$ cat src/rtl/alu_iter_pkg.sv
// alu_iter_pkg: shared definitions for the iterative slice ALU.
//   - opcode constants OP_ADD .. OP_PASS (5-bit opcode space; 9..31 reserved)
//   - state_t : controller states IDLE / RUN / DONE
//   - is_arith(): true for the carry-chain opcodes ADD, ADC, SUB, SBC
package alu_iter_pkg;

  localparam logic [4:0] OP_ADD  = 5'd0;
  localparam logic [4:0] OP_ADC  = 5'd1;
  localparam logic [4:0] OP_SUB  = 5'd2;
  localparam logic [4:0] OP_SBC  = 5'd3;
  localparam logic [4:0] OP_AND  = 5'd4;
  localparam logic [4:0] OP_OR   = 5'd5;
  localparam logic [4:0] OP_XOR  = 5'd6;
  localparam logic [4:0] OP_NOT  = 5'd7;
  localparam logic [4:0] OP_PASS = 5'd8;

  typedef enum logic [1:0] {
    IDLE = 2'd0,
    RUN  = 2'd1,
    DONE = 2'd2
  } state_t;

  function automatic logic is_arith(input logic [4:0] op);
    return (op <= OP_SBC);
  endfunction

endpackage

$ cat src/rtl/alu_iter_slice.sv
// alu_slice_w: combinational SLICE_W-bit ALU slice.
// Ports:
//   op        in   opcode
//   r, s      in   operand slices
//   carry_in  in   carry into bit 0 of the slice
//   res       out  result slice (0 for reserved opcodes)
//   carry_out out  carry out of the slice top bit (0 for non-arithmetic ops)
//   carry_msb out  carry into the slice top bit; present only when
//                  ALU_ITER_OVF_EN is defined
module alu_slice_w
  import alu_iter_pkg::*;
#(
  parameter int SLICE_W = 2
) (
  input  logic [4:0]         op,
  input  logic [SLICE_W-1:0] r,
  input  logic [SLICE_W-1:0] s,
  input  logic               carry_in,
  output logic [SLICE_W-1:0] res,
  output logic               carry_out
`ifdef ALU_ITER_OVF_EN
  ,
  output logic               carry_msb
`endif
);

  logic [SLICE_W-1:0] b;
  logic [SLICE_W-1:0] sum;
  logic [SLICE_W:0]   chain;

  // Ripple adder; subtraction is r + ~s + carry, the carry supplying the +1.
  always_comb begin
    b        = (op == OP_SUB || op == OP_SBC) ? ~s : s;
    sum      = '0;
    chain    = '0;
    chain[0] = carry_in;
    for (int i = 0; i < SLICE_W; i++) begin
      sum[i]       = r[i] ^ b[i] ^ chain[i];
      chain[i+1]   = (r[i] & b[i]) | (chain[i] & (r[i] ^ b[i]));
    end
  end

  always_comb begin
    res       = '0;
    carry_out = 1'b0;
    case (op)
      OP_ADD, OP_ADC, OP_SUB, OP_SBC: begin
        res       = sum;
        carry_out = chain[SLICE_W];
      end
      OP_AND:  res = r & s;
      OP_OR:   res = r | s;
      OP_XOR:  res = r ^ s;
      OP_NOT:  res = ~r;
      OP_PASS: res = s;
      default: res = '0;
    endcase
  end

`ifdef ALU_ITER_OVF_EN
  assign carry_msb = is_arith(op) ? chain[SLICE_W-1] : 1'b0;
`endif

endmodule

$ cat src/rtl/alu_iter.sv
// alu_iter: multi-cycle ALU iterating one SLICE_W-bit slice LSB-first over
// WIDTH-bit operands, carry chained through a register. Latency is
// N = WIDTH/SLICE_W cycles from acceptance to out_valid.
// Build option: define ALU_ITER_OVF_EN to compute the signed-overflow flag;
// otherwise ovf is tied to 0 and the MSB carry-in tracking is absent.
// Ports:
//   clk, rst_n            clock (rising edge), async active-low reset
//   in_valid / in_ready   request handshake (in_ready high only in IDLE)
//   op, r, s, c_in        opcode, operands, carry in (ADC/SBC); sampled on accept
//   out_valid / out_ready result handshake (out_valid held until accepted)
//   result                WIDTH-bit result, held until the next completion
//   c_out, zero, neg, ovf flags, latched with result
//   busy                  high while iterating
//
// state | meaning
// IDLE  | waiting for a request, in_ready=1
// RUN   | one slice per cycle, cnt = slice index
// DONE  | result presented, waiting for out_ready
module alu_iter
  import alu_iter_pkg::*;
#(
  parameter int WIDTH   = 8,
  parameter int SLICE_W = 2
) (
  input  logic             clk,
  input  logic             rst_n,
  input  logic             in_valid,
  output logic             in_ready,
  input  logic [4:0]       op,
  input  logic [WIDTH-1:0] r,
  input  logic [WIDTH-1:0] s,
  input  logic             c_in,
  output logic             out_valid,
  input  logic             out_ready,
  output logic [WIDTH-1:0] result,
  output logic             c_out,
  output logic             zero,
  output logic             neg,
  output logic             ovf,
  output logic             busy
);

  localparam int N     = WIDTH / SLICE_W;
  localparam int CNT_W = (N > 1) ? $clog2(N) : 1;
  localparam logic [CNT_W-1:0] CNT_LAST = CNT_W'(N - 1);

  state_t             state, state_next;
  logic [CNT_W-1:0]   cnt;
  logic [4:0]         op_reg;
  logic [WIDTH-1:0]   r_reg, s_reg;
  logic [WIDTH-1:0]   acc, acc_next;
  logic               carry, carry_init;
  logic               accept, last;
  int                 lsb;
  logic [SLICE_W-1:0] r_sl, s_sl, res_sl;
  logic               sl_cout;
`ifdef ALU_ITER_OVF_EN
  logic               sl_cmsb;
`endif

  assign accept = in_valid && in_ready;
  assign last   = (state == RUN) && (cnt == CNT_LAST);

  always_ff @(posedge clk or negedge rst_n) begin
    if (!rst_n) state <= IDLE;
    else        state <= state_next;
  end

  always_comb begin
    state_next = state;
    in_ready   = 1'b0;
    busy       = 1'b0;
    out_valid  = 1'b0;
    case (state)
      IDLE: begin
        in_ready = 1'b1;
        if (in_valid) state_next = RUN;
      end
      RUN: begin
        busy = 1'b1;
        if (cnt == CNT_LAST) state_next = DONE;
      end
      DONE: begin
        out_valid = 1'b1;
        if (out_ready) state_next = IDLE;
      end
      default: state_next = IDLE;
    endcase
  end

  always_comb begin
    case (op)
      OP_ADC, OP_SBC: carry_init = c_in;
      OP_SUB:         carry_init = 1'b1;
      default:        carry_init = 1'b0;
    endcase
  end

  always_comb begin
    lsb                      = int'(cnt) * SLICE_W;
    r_sl                     = r_reg[lsb +: SLICE_W];
    s_sl                     = s_reg[lsb +: SLICE_W];
    acc_next                 = acc;
    acc_next[lsb +: SLICE_W] = res_sl;
  end

  alu_slice_w #(.SLICE_W(SLICE_W)) u_slice (
    .op        (op_reg),
    .r         (r_sl),
    .s         (s_sl),
    .carry_in  (carry),
    .res       (res_sl),
    .carry_out (sl_cout)
`ifdef ALU_ITER_OVF_EN
    ,
    .carry_msb (sl_cmsb)
`endif
  );

  // Operand and working registers carry no reset; they are always loaded
  // before being used.
  always_ff @(posedge clk) begin
    if (accept) begin
      op_reg <= op;
      r_reg  <= r;
      s_reg  <= s;
    end
    if (state == RUN) acc <= acc_next;
  end

  // result/flags update only on completion so they stay valid through the
  // following operation's RUN phase.
  always_ff @(posedge clk or negedge rst_n) begin
    if (!rst_n) begin
      cnt    <= '0;
      carry  <= 1'b0;
      result <= '0;
      c_out  <= 1'b0;
      zero   <= 1'b0;
      neg    <= 1'b0;
    end else if (accept) begin
      cnt   <= '0;
      carry <= carry_init;
    end else if (state == RUN) begin
      cnt   <= cnt + CNT_W'(1);
      carry <= sl_cout;
      if (last) begin
        result <= acc_next;
        c_out  <= sl_cout;
        zero   <= (acc_next == '0);
        neg    <= acc_next[WIDTH-1];
      end
    end
  end

`ifdef ALU_ITER_OVF_EN
  always_ff @(posedge clk or negedge rst_n) begin
    if (!rst_n)    ovf <= 1'b0;
    else if (last) ovf <= is_arith(op_reg) & (sl_cout ^ sl_cmsb);
  end
`else
  assign ovf = 1'b0;
`endif

endmodule

$ cat config.mk
export PLATFORM = ihp-sg13g2
export DESIGN_NAME = alu_iter
export DESIGN_NICKNAME = d
export VERILOG_FILES = /design/src/rtl/alu_iter_pkg.sv /design/src/rtl/alu_iter_slice.sv /design/src/rtl/alu_iter.sv
export SDC_FILE = /design/constraint.sdc
export NUM_CORES = 1
export LEC_CHECK = 0
export ABC_AREA = 1
export BUFFER_PORTS_ARGS = -buffer_cell sg13g2_buf_2
export CORE_MARGIN = 24
export CORE_UTILIZATION = 44
export DETAILED_ROUTE_END_ITERATION = 8
export GPL_TIMING_DRIVEN = 0
export PLACE_DENSITY = 0.73
export RECOVER_POWER = 25
export SYNTH_ARGS = -nofsm -noshare
export SYNTH_HDL_FRONTEND = slang
export SYNTH_SLANG_ARGS = --single-unit
$ cat constraint.sdc
create_clock -name clk -period 1.65 [get_ports clk]
set_input_delay 0.33 -clock clk [delete_from_list [all_inputs] [get_ports clk]]
set_output_delay 0.33 -clock clk [all_outputs]
set_load 0.01 [all_outputs]
; ---- After elaboration in Yosys (flattened, before gate mapping)
; Cells that the tools add are included.
[op_classes]
n_mux = 16
n_bitwise = 16
n_reduce_logical = 11
addsub = 2
n_shift = 4
eq_ne = 17
[op_table]
columns = op, n
row1 = $neg A3 Y33, 1
row2 = $shift A2 B33 Y8 const A, 1
row3 = $shiftx A2 B33 Y8, 1
row4 = $eq A5 B2 Y1 const B, 4
row5 = $eq A5 B3 Y1 const B, 4
row6 = $shiftx A8 B4 Y2, 2
row7 = $mux W2, 6
row8 = $pmux W2 S6, 1
row9 = $eq A5 B1 Y1 const B, 2
row10 = $bwmux W8, 1
row11 = $logic_not A8 Y1, 1
row12 = $mux W1, 6
row13 = $pmux W2 S3, 1
row14 = $reduce_and A3 Y1, 2
row15 = $eq A5 B4 Y1 const B, 1
row16 = $logic_not A5 Y1, 1
row17 = $and A1 B1 Y1, 4
row18 = $eq A2 B2 Y1 const B, 2
row19 = $ne A2 B2 Y1 const B, 2
row20 = $not A2 Y2, 2
row21 = $reduce_or A4 Y1, 1
row22 = $xor A1 B1 Y1, 4
row23 = $add A2 B1 Y2 const B, 1
row24 = $and A2 B2 Y2, 1
row25 = other kinds (12), 14
[totals]
register_bits = 45
out_inout_bits = 15
word_cells = 77

; ---- Longest topological paths before layout
; Gate-level depths: netlist of run 1.
[depth]
word_depth = 11
ltp_mapped = 19
ltp_nobuf = 18

; ---- Modules after synthesis
; From an unflattened synthesis of run 1, not the netlist that was laid out.
[unflattened]
cells_unflattened = 236
hier_area_um2 = 4011.3
[by_module_without_submodules]
columns = mod, area_each_um2, seq_area_each_um2, instances, cells_per_inst
row1 = alu_iter, 3586.8, 2106.5, 1, 187
row2 = alu_slice_w, 424.5, 0.0, 1, 49

; ---- Worst setup path after synthesis of run 1
; No wires, ideal clock.
[synth_path]
kind = reg2reg
start = register cnt[0]
end = register zero
synth_period_minus_slack_ns = 1.358
t_required_ns = 1.533
setup_slack_ns = 0.292
stages_incl_launch_ff = 19
arrival_time_ns = 1.241
cell_sequence = dfrbpq_1 buf_16 nor2_2 inv_2 nor2_2 nor2_1 nand3_1 nand2_1 nand2_1 nand2_1 nor2b_2 nor2b_2 nand2_2 nand2_2 nand2_1 nand2_2 nor2_1 nand3_1 nand2_1
[synth_between]
elab_chain_cells = 11
[synth_rtl]
columns = item, line_no
row1 = start: declaration, alu_iter.sv:48  ; logic [CNT_W-1:0] cnt;
row2 = start signal: assignment, alu_iter.sv:145  ; cnt <= cnt + CNT_W'(1);
row3 = $shiftx A8 B4 Y2, alu_iter.sv:102  ; s_sl = s_reg[lsb +: SLICE_W];
row4 = $not A2 Y2, alu_iter_slice.sv:33  ; b = (op == OP_SUB || op == OP_SBC) ? ~s : s;
row5 = $mux W2, alu_iter_slice.sv:33
row6 = $xor A1 B1 Y1, "alu_iter_slice.sv:38, alu_iter_slice.sv:39"
row7 = $and A1 B1 Y1, alu_iter_slice.sv:39  ; chain[i+1] = (r[i] & b[i]) | (chain[i] & (r[i] ^ b[i]));
row8 = $or A1 B1 Y1, alu_iter_slice.sv:39
row9 = $xor A1 B1 Y1, alu_iter_slice.sv:38  ; sum[i] = r[i] ^ b[i] ^ chain[i];
row10 = $pmux W2 S6, alu_iter_slice.sv:46  ; case (op)
row11 = $shiftx A2 B33 Y8, alu_iter.sv:104  ; acc_next[lsb +: SLICE_W] = res_sl;
row12 = $bwmux W8, alu_iter.sv:104
row13 = $logic_not A8 Y1, alu_iter.sv:150  ; zero <= (acc_next == '0);
row14 = end signal: assignment, alu_iter.sv:150
row15 = end: declaration, alu_iter.sv:37  ; output logic zero,
; Parallel ways exist; a longest one is shown, timed or not.
; A chain may end at the register's enable or synchronous reset.

; ---- Worst setup path after layout of run 1
[layout_path]
start = register cnt[1]
end = register zero
; Same word-level chain as after synthesis.

==> qor.yml, run 1 <==
run_status:
  status: "finished, violations left"
  violations: "setup timing"
floorplan:
  io_pins: 41
  start_util_pct: 47.1
  num_rows: 24
  core_area_um2: 8750
  die_height_um: 145
  n_tap_cell: 0
  die_width_um: 145
  die_area_um2: 21000
critical_path:
  path_cells: "inv_2 > nand2_2 > buf_1 > o21ai_1 > nor2_2 > buf_1 > nand3_1 > nand2_1 > nor2b_2 > nor2b_2 > nand2_2 > nand2_2 > nand2_1 > nand2_1 > nor2_1 > nand3_1 > nand2_1"
  r2r_setup_slack_ns: -0.05
  start_kind: "flop"
  critPathKind: "reg2reg"
  slowest_delay_ns: 0.25
  rr_worst_depth: 17
  reg2reg_to: "zero$_DFFE_PN0P_"
  reg2reg_from: "cnt[1]$_DFFE_PN0P_"
  cp.arrival_ns: 1.81
  endpoint_kind: "flop"
  critical_path.top_delay_family: "simple AND/OR/NAND/NOR gates"
  worstSetupPathDepth: 17
  cpMostUsedCell: "nand2_1"
  slowest_stage: "dfrbpq_2"
  worst-path-buf-inv: 3
  path_max_fanout: 7
  cp.required_ns: 1.76
synthesis:
  synth_cells: 278
  synth_cell_type_count: 26
  ys_seq_elements: 42
  ys_seq_area_share_pct: 50.0
  yosys_warnings: 1
  syn_area_um2: 4120
  synth_area_per_cell_um2: 14.8
clock_tree:
  htree_levels: 3
  cts_root_buf: "buf_4"
  cts.sinks: 42
  cts_tree: "done"
  clockBufferDepth: 2
  cts_buffers: 9
  path_clk_slew_ns: 0.05
  cts_hold_buf: 0
  clock_latency_ns: 0.22
grt:
  grt_remaining_overflow: 0
  grt_max_degree: 9
  grt_pass1_vias: 2049
  grt_use_total_pct: 5.52
  antenna_found_initial: 0
  grt_first_pass_wirelength_um: 13100
power:
  powerDensity_nw_per_um2: 917
  total_power_uw: 4730
  p_leak_uw: 0.250
  vdd_ir_drop_max_v: 0.00996
min_path:
  hold_class: "in2reg"
  min_to: "s_reg[5]$_DFFE_PP_"
  hp-start: "s[5]"
  whs_path_depth: 3
job:
  cap_violations: 0
finish:
  fin_util_pct: 59.0
  num_antenna_cells: 0
  layout-drive-gt1-share_pct: 23.9
  syn2layout_area_growth_pct: 25.3
  finalNonFillerCells: 397
  mostFrequentLayoutCell: "buf_1"
  mostFrequentLayoutCells: "buf_1 (45), buf_2 (41), dfrbpq_1 (40), nor2_1 (38)"
  nNetsFinal: 419
sta:
  skew_ns: 0.00334
  period_share_pct: 103
  whs_ns: 0.282
  max_slew_margin_pct: 87.4
  drv_fanout: 0
  period_minus_slack_ns: 1.70
  layout_setup_ws_ns: -0.0534
  rsz0062_at_grt: "true"
  finalMaxSlewViolations: 0
  hold_viol: 0
  fmax_mhz: 587
  worst_pin_slew_ns: 0.317
  setup_viol: 1
detailed_routing:
  route.detailed.drc: 0
  drt-total-wl_um: 8390
  via_count: 2044
  wl_per_cell_um: 21.1
  ant_nets: 0
  viasPerCell: 5.15
  firstDrtPassIters: 4
  drtIter0Drc: 108
placed_design:
  gp_congestion: 0.495
  portBuffers: 39
  dp_cells: 353
  dp_hpwl_um: 6560
  place_ws_ns: -0.257
## how the worst max path moves through the flow
| stage | start | to |
|---|---|---|
| 2_1_floorplan | cnt[0]$_DFFE_PN0P_ | zero$_DFFE_PN0P_ |
| 3_3_place_gp | cnt[1]$_DFFE_PN0P_ | zero$_DFFE_PN0P_ |
| 3_5_place_dp | cnt[0]$_DFFE_PN0P_ | zero$_DFFE_PN0P_ |
| 4_1_cts | cnt[0]$_DFFE_PN0P_ | zero$_DFFE_PN0P_ |
| 5_1_grt | cnt[1]$_DFFE_PN0P_ | zero$_DFFE_PN0P_ |
| 6_report | cnt[1]$_DFFE_PN0P_ | zero$_DFFE_PN0P_ |
## timing repair
item | 4_1_cts | 5_1_grt
setup endpoints to repair | 16 | 10
gates resized for setup | 8 | 9
setup buffers | 14 | 17
pin swaps | 15 | 19
## Yosys cell counts (all sizes together)
cell,n,share of area (%)
nor2b,5,1.3
tielo,1,0.18
nand2,50,9.6
nor4,2,0.53
mux2,9,4.0
o21ai,10,2.2
nand2b,8,1.9
nor2,49,9.5
nand4,1,0.26
nor3,3,0.84
a21oi,33,7.7
inv,36,5.0
a21o,1,0.31
dfrbpq,42,50
a22oi,4,1.1
nand3,14,3.1
tiehi,1,0.18
buf,9,2.5
## worst reg2reg max path, delay by kind of cell (launching register included)
family	cells	stage delay, ns
AO/OA/AOI/OAI	1	0.07
buffers and inverters	3	0.25
flip-flops	1	0.25
AND/OR/NAND/NOR	13	1.03
## final cells by class
class	instances	area, um2
multi-input cells	189	1780
flip-flops and latches	42	2060
clock inverters	6	32.7
fillers	486	3590
tie cells	28	203
repair buffers	79	686
plain buffers	8	58.1
clock buffers	9	131
inverters	36	207
## per-stage QoR
stage	cell area, um2	setup TNS, ns
floorplan	4310	0
global placement	4660	0
detailed placement	4730	-1.53
CTS	5030	0
global route	5160	-0.383
finish	5160	-0.0534
## power by group
| part | switching, uW | internal [uW] |
|---|---|---|
| clock network | 234 | 211 |
| logic | 1210 | 866 |
| registers | 175 | 2040 |
## metal layers
layer	vias up	global-route usage, %	wire length [um]
Metal5	-	0	0
Metal4	0	0	177
Metal3	32	7.73	3190
Metal2	885	15.3	5020
Metal1	1127	-	-
## logic make-up after synthesis
logic type	share of synthesized area (%)
AOI/OAI and AO/OA	11.2
muxes	3.96
and+or+nand+nor	27.0
other	0.352
DFF	50.0
buffers and inverters	7.49
(Power assumes the default switching activity.)
==> run 2: changes to the inputs <==
Settings changed: SETUP_SLACK_MARGIN from default to 0.5.
==> qor.yml, run 2 (synthesis gave the netlist of run 1 again) <==
finish:
  syn2layout_area_growth_pct: 28.9
  mostFrequentLayoutCells: "buf_2 (43), dfrbpq_1 (38), nor2_1 (35), nand2_1 (34), inv_1 (33)"
  fin_util_pct: 60.7  # +1.7 points
  mostFrequentLayoutCell: "buf_2"
  nNetsFinal: 416  # -0.72%
  num_antenna_cells: 0  # unchanged
  layout-drive-gt1-share_pct: 29.9  # +6.0 points
critical_path:
  cp.arrival_ns: 1.75  # -0.06 ns
  reg2reg_from: "cnt[0]$_DFFE_PN0P_"
  rr_worst_depth: 17  # unchanged
  start_kind: "flop"
  critPathKind: "reg2reg"
  r2r_setup_slack_ns: 0.02  # +0.07 ns
  endpoint_kind: "flop"
  path_max_fanout: 8  # +1
  cp.required_ns: 1.76  # about the same
  reg2reg_to: "zero$_DFFE_PN0P_"
sta:
  finalMaxSlewViolations: 0  # unchanged
  fmax_mhz: 612  # +4.3%
  tns_ns: 0  # +0.0534 ns
  rsz0062_at_grt: "true"
  max_slew_margin_pct: 89.9  # +2.5 points
  period_share_pct: 99.0  # -4.2 points
  period_minus_slack_ns: 1.63  # -0.0699 ns
  skew_ns: 0.00252  # -0.000825 ns
  worst_pin_slew_ns: 0.254  # -0.0635 ns
  drv_fanout: 0  # unchanged
  hold_viol: 0  # unchanged
  setup_viol: 0  # -1
  whs_ns: 0.277  # -0.00561 ns
clock_tree:
  htree_levels: 3  # unchanged
  clockBufferDepth: 2  # unchanged
  path_clk_slew_ns: 0.04  # about the same
  clock_latency_ns: 0.23  # about the same
  cts.sinks: 42  # unchanged
  cts_root_buf: "buf_4"
  cts_tree: "done"
  cts_buffers: 9  # unchanged
power:
  seqPwrFrac_pct: 45.2  # -1.5 points
  p_switching_uw: 1630  # +0.77%
  combPwrFrac_pct: 45.7  # +1.8 points
  clock_power_share_pct: 9.1  # -0.3 points
  powerDensity_nw_per_um2: 920  # +0.30%
  total_power_uw: 4890  # +3.2%
  swShare_pct: 33.4  # -0.81 points
  p_int_uw: 3250  # +4.5%
  vdd_ir_drop_max_v: 0.00542  # -46%
  p_leak_uw: 0.241  # -3.6%
min_path:
  whs_path_depth: 3  # unchanged
  min_to: "s_reg[5]$_DFFE_PP_"
  hold_class: "in2reg"
  hp-start: "s[5]"
detailed_routing:
  drt-total-wl_um: 8460  # +0.89%
  firstDrtPassIters: 4  # unchanged
  top_layer: "Metal5"
  viasPerCell: 5.23  # +1.5%
  ant_nets: 0  # unchanged
  via_count: 2059  # +0.73%
  metal2_length_um: 4840  # -3.6%
  dr_wl_metal3_um: 3290  # +2.8%
  wl_per_cell_um: 21.5  # +1.7%
  drtIter0Drc: 158  # +46%
  route.metal4.wl_um: 339  # +92%
  route.detailed.drc: 0  # unchanged
grt:
  grt_max_degree: 9  # unchanged
  grt_remaining_overflow: 0  # unchanged
  grt_pass1_vias: 2018  # -1.5%
  grt_use_total_pct: 5.54  # +0.014 points
  antenna_found_initial: 0  # unchanged
  grt_first_pass_wirelength_um: 13000  # -0.98%
job:
  cap_violations: 0  # unchanged
floorplan:
  n_tap_cell: 0  # unchanged
  die_area_um2: 21000  # unchanged
  die_width_um: 145  # unchanged
  start_util_pct: 47.1  # unchanged
  num_rows: 24  # unchanged
  die_height_um: 145  # unchanged
  core_area_um2: 8750  # unchanged
  io_pins: 41  # unchanged
placed_design:
  portBuffers: 39  # unchanged
  gp_congestion: 0.495  # about the same
  dp_hpwl_um: 6520  # -0.61%
run_status:
  status: "completed"
==> run 2: cell count changes in the layout (fill, tap and decap cells not counted), sizes merged <==
| cell | previous run | this run |
|---|---|---|
| buf | 96 | 93 |
==> run 2: routing by layer <==
layer   GRT usage (%)  vias to the layer above
Metal1              -                     1120
Metal3           7.91                       52
Metal4              0                        2
Metal2           15.1                      885
Metal5              0                        -
==> run 2: through the flow <==
step / cell area (um2) / setup slack [ns] / cells
detailed placement: 4740 / -0.145 / 353
global placement: 4670 / 0.137 / 343
finish: 5310 / 0.0165 / 394
CTS: 5100 / 0.0384 / 383
floorplan: 4310 / 0.325 / 304
global route: 5310 / -0.103 / 394
==> run 2: how the worst max path moves through the flow <==
| stage | start | endpoint | slack, ns |
|---|---|---|---|
| finish | cnt[0]$_DFFE_PN0P_ | zero$_DFFE_PN0P_ | 0.02 |
| global route | cnt[0]$_DFFE_PN0P_ | result[6]$_DFFE_PN0P_ | -0.10 |
| CTS | cnt[0]$_DFFE_PN0P_ | zero$_DFFE_PN0P_ | 0.04 |
| detailed placement | cnt[0]$_DFFE_PN0P_ | zero$_DFFE_PN0P_ | -0.15 |
| global placement | cnt[0]$_DFFE_PN0P_ | zero$_DFFE_PN0P_ | 0.14 |
| floorplan | cnt[0]$_DFFE_PN0P_ | zero$_DFFE_PN0P_ | 0.33 |
==> run 2: repair_timing <==
item	4_1_cts	5_1_grt
resized for setup	19	26
hold buffers	0	0
endpoints found under the setup margin	34	35
pin swaps	14	13
setup buffers	15	11
==> run 2: worst max-delay path: stages (launching register included) <==
cell	delay, ns
dfrbpq_2	0.20
buf_16	0.08
buf_16	0.07
nand2_2	0.05
buf_1	0.08
o21ai_1	0.08
nor2_2	0.11
buf_1	0.09
nand3_1	0.07
nand2_1	0.06
nor2b_2	0.13
nor2b_2	0.05
a21oi_2	0.10
buf_1	0.10
nand2_1	0.06
nor2_2	0.05
nand3_1	0.08
nand2_1	0.04
==> run 2: area by class of cell <==
type,count,area (um2)
Multi-Input combinational cell,189,1820
Clock inverter,6,32.7
Timing Repair Buffer,75,729
Fill cell,494,3440
Tie cell,28,203
Sequential cell,42,2060
Buffer,9,122
Clock buffer,9,131
Inverter,36,212
==> run 2: power by group through the flow <==
stage | logic, uW | registers, uW | clock network, uW
2_1_floorplan | 1270 | 2200 | 0
3_3_place_gp | 1680 | 2210 | 0
3_5_place_dp | 1790 | 2220 | 0
4_1_cts | 1980 | 2210 | 461
5_1_grt | 2470 | 2250 | 507
6_report | 2230 | 2210 | 445
==> run 3: changes to the inputs <==
Settings changed: MAX_ROUTING_LAYER from default to Metal4.
==> qor.yml, run 3 (synthesis gave the netlist of run 1 again) <==
detailed_routing:
  drtIter0Drc: 163  # +3.2%
  metal2_length_um: 4900  # +1.4%
  top_layer: "Metal4"
  dr_wl_metal3_um: 3270  # -0.55%
  viasPerCell: 5.29  # +1.2%
  ant_nets: 0  # unchanged
  route.detailed.drc: 0  # unchanged
  via_count: 2083  # +1.2%
  firstDrtPassIters: 4  # unchanged
  route.metal4.wl_um: 293  # -14%
  wl_per_cell_um: 21.5  # unchanged
  drt-total-wl_um: 8460  # unchanged
critical_path:
  rr_worst_depth: 17  # unchanged
  reg2reg_to: "zero$_DFFE_PN0P_"
  cp.arrival_ns: 1.75  # about the same
  endpoint_kind: "flop"
  path_max_fanout: 8  # unchanged
  start_kind: "flop"
  critPathKind: "reg2reg"
  reg2reg_from: "cnt[0]$_DFFE_PN0P_"
  cp.required_ns: 1.76  # about the same
  r2r_setup_slack_ns: 0.01  # about the same
floorplan:
  start_util_pct: 47.1  # unchanged
  n_tap_cell: 0  # unchanged
  die_width_um: 145  # unchanged
  die_height_um: 145  # unchanged
  core_area_um2: 8750  # unchanged
  die_area_um2: 21000  # unchanged
  num_rows: 24  # unchanged
  io_pins: 41  # unchanged
sta:
  fmax_mhz: 610  # -0.29%
  period_minus_slack_ns: 1.64  # +0.00482 ns
  setup_viol: 0  # unchanged
  skew_ns: 0.00304  # +0.000529 ns
  rsz0062_at_grt: "true"
  drv_fanout: 0  # unchanged
  tns_ns: 0  # unchanged
  period_share_pct: 99.3  # +0.29 points
  finalMaxSlewViolations: 0  # unchanged
  worst_pin_slew_ns: 0.272  # +0.0180 ns
  hold_viol: 0  # unchanged
  max_slew_margin_pct: 89.2  # -0.72 points
min_path:
  min_to: "s_reg[5]$_DFFE_PP_"
  hold_class: "in2reg"
  hp-start: "s[5]"
  whs_path_depth: 3  # unchanged
finish:
  nNetsFinal: 416  # unchanged
  mostFrequentLayoutCell: "buf_2"
  mostFrequentLayoutCells: "buf_2 (43), dfrbpq_1 (38), nor2_1 (35), nand2_1 (34), inv_1 (33)"
  layout-drive-gt1-share_pct: 29.9  # unchanged
  num_antenna_cells: 0  # unchanged
  syn2layout_area_growth_pct: 28.9  # unchanged
  fin_util_pct: 60.7  # unchanged
grt:
  grt_remaining_overflow: 0  # unchanged
  grt_first_pass_wirelength_um: 13100  # +0.50%
  antenna_found_initial: 0  # unchanged
  grt_use_total_pct: 7.68  # +2.1 points
  grt_max_degree: 9  # unchanged
  grt_pass1_vias: 2029  # +0.55%
clock_tree:
  cts_hold_buf: 0  # unchanged
  clockBufferDepth: 2  # unchanged
  path_clk_slew_ns: 0.05  # about the same
  clock_latency_ns: 0.23  # about the same
  cts_buffers: 9  # unchanged
  cts_root_buf: "buf_4"
  cts.sinks: 42  # unchanged
  cts_tree: "done"
  htree_levels: 3  # unchanged
power:
  powerDensity_nw_per_um2: 919  # -0.16%
  vdd_ir_drop_max_v: 0.00547  # +0.78%
  p_leak_uw: 0.241  # unchanged
placed_design:
  portBuffers: 39  # unchanged
  gp_congestion: 0.610  # +23%
  dp_hpwl_um: 6520  # unchanged
job:
  cap_violations: 0  # unchanged
run_status:
  status: "completed"
run 3: cell counts in the layout (fill, tap and decap cells not counted):
No cell type changed its count.
run 3: power by group:
group,switching (uW),internal (uW)
Combinational,1230,1000
Clock,231,211
Sequential,167,2040
Total,1630,3250
run 3: routing by layer:
metal / vias to the layer above / global-route usage [%]
Metal1: 1122 / -
Metal2: 911 / 15.2
Metal3: 50 / 7.79
Metal4: 0 / 0
Metal5: - / -
run 3: metrics by stage:
stage	instance area [um2]	total power [uW]	cells	setup slack [ns]	hold slack [ns]
3_5_place_dp	4740	4010	353	-0.145	0.285
4_1_cts	5100	4650	383	0.0384	0.265
6_report	5310	4880	394	0.0117	0.278
2_1_floorplan	4310	3470	304	0.325	0.269
3_3_place_gp	4670	3890	343	0.137	0.280
5_1_grt	5310	5230	394	-0.103	0.250
run 3: critical path, stage by stage (launching register included):
cell and delay, ns:
dfrbpq_2 0.20, buf_16 0.08, buf_16 0.07, nand2_2 0.04, buf_1 0.08, o21ai_1 0.08
nor2_2 0.11, buf_1 0.10, nand3_1 0.07, nand2_1 0.06, nor2b_2 0.13, nor2b_2 0.05
a21oi_2 0.10, buf_1 0.10, nand2_1 0.06, nor2_2 0.05, nand3_1 0.08, nand2_1 0.04
run 3: layout make-up:
| type | instances | area, um2 |
|---|---|---|
| fill | 494 | 3440 |
| sequential | 42 | 2060 |
| multi-input combinational | 189 | 1820 |
| timing repair buffer | 75 | 729 |
| inverter | 36 | 212 |
| tie | 28 | 203 |
| clock buffer | 9 | 131 |
| buffer | 9 | 122 |
| clock inverter | 6 | 32.7 |
run 3: how the worst max path moves through the flow:
stage,slack (ns),end,cells after the start,start
detailed placement,-0.15,zero$_DFFE_PN0P_,16,cnt[0]$_DFFE_PN0P_
floorplan,0.33,zero$_DFFE_PN0P_,16,cnt[0]$_DFFE_PN0P_
global route,-0.10,result[6]$_DFFE_PN0P_,15,cnt[0]$_DFFE_PN0P_
CTS,0.04,zero$_DFFE_PN0P_,16,cnt[0]$_DFFE_PN0P_
global placement,0.14,zero$_DFFE_PN0P_,16,cnt[0]$_DFFE_PN0P_
finish,0.01,zero$_DFFE_PN0P_,17,cnt[0]$_DFFE_PN0P_
run 3: repair_timing:
action	4_1_cts	5_1_grt
gates resized for setup	19	26
cloned	0	0
hold endpoints to repair	0	0
setup buffers	15	11
pin swaps	14	13
setup endpoints to repair	34	35
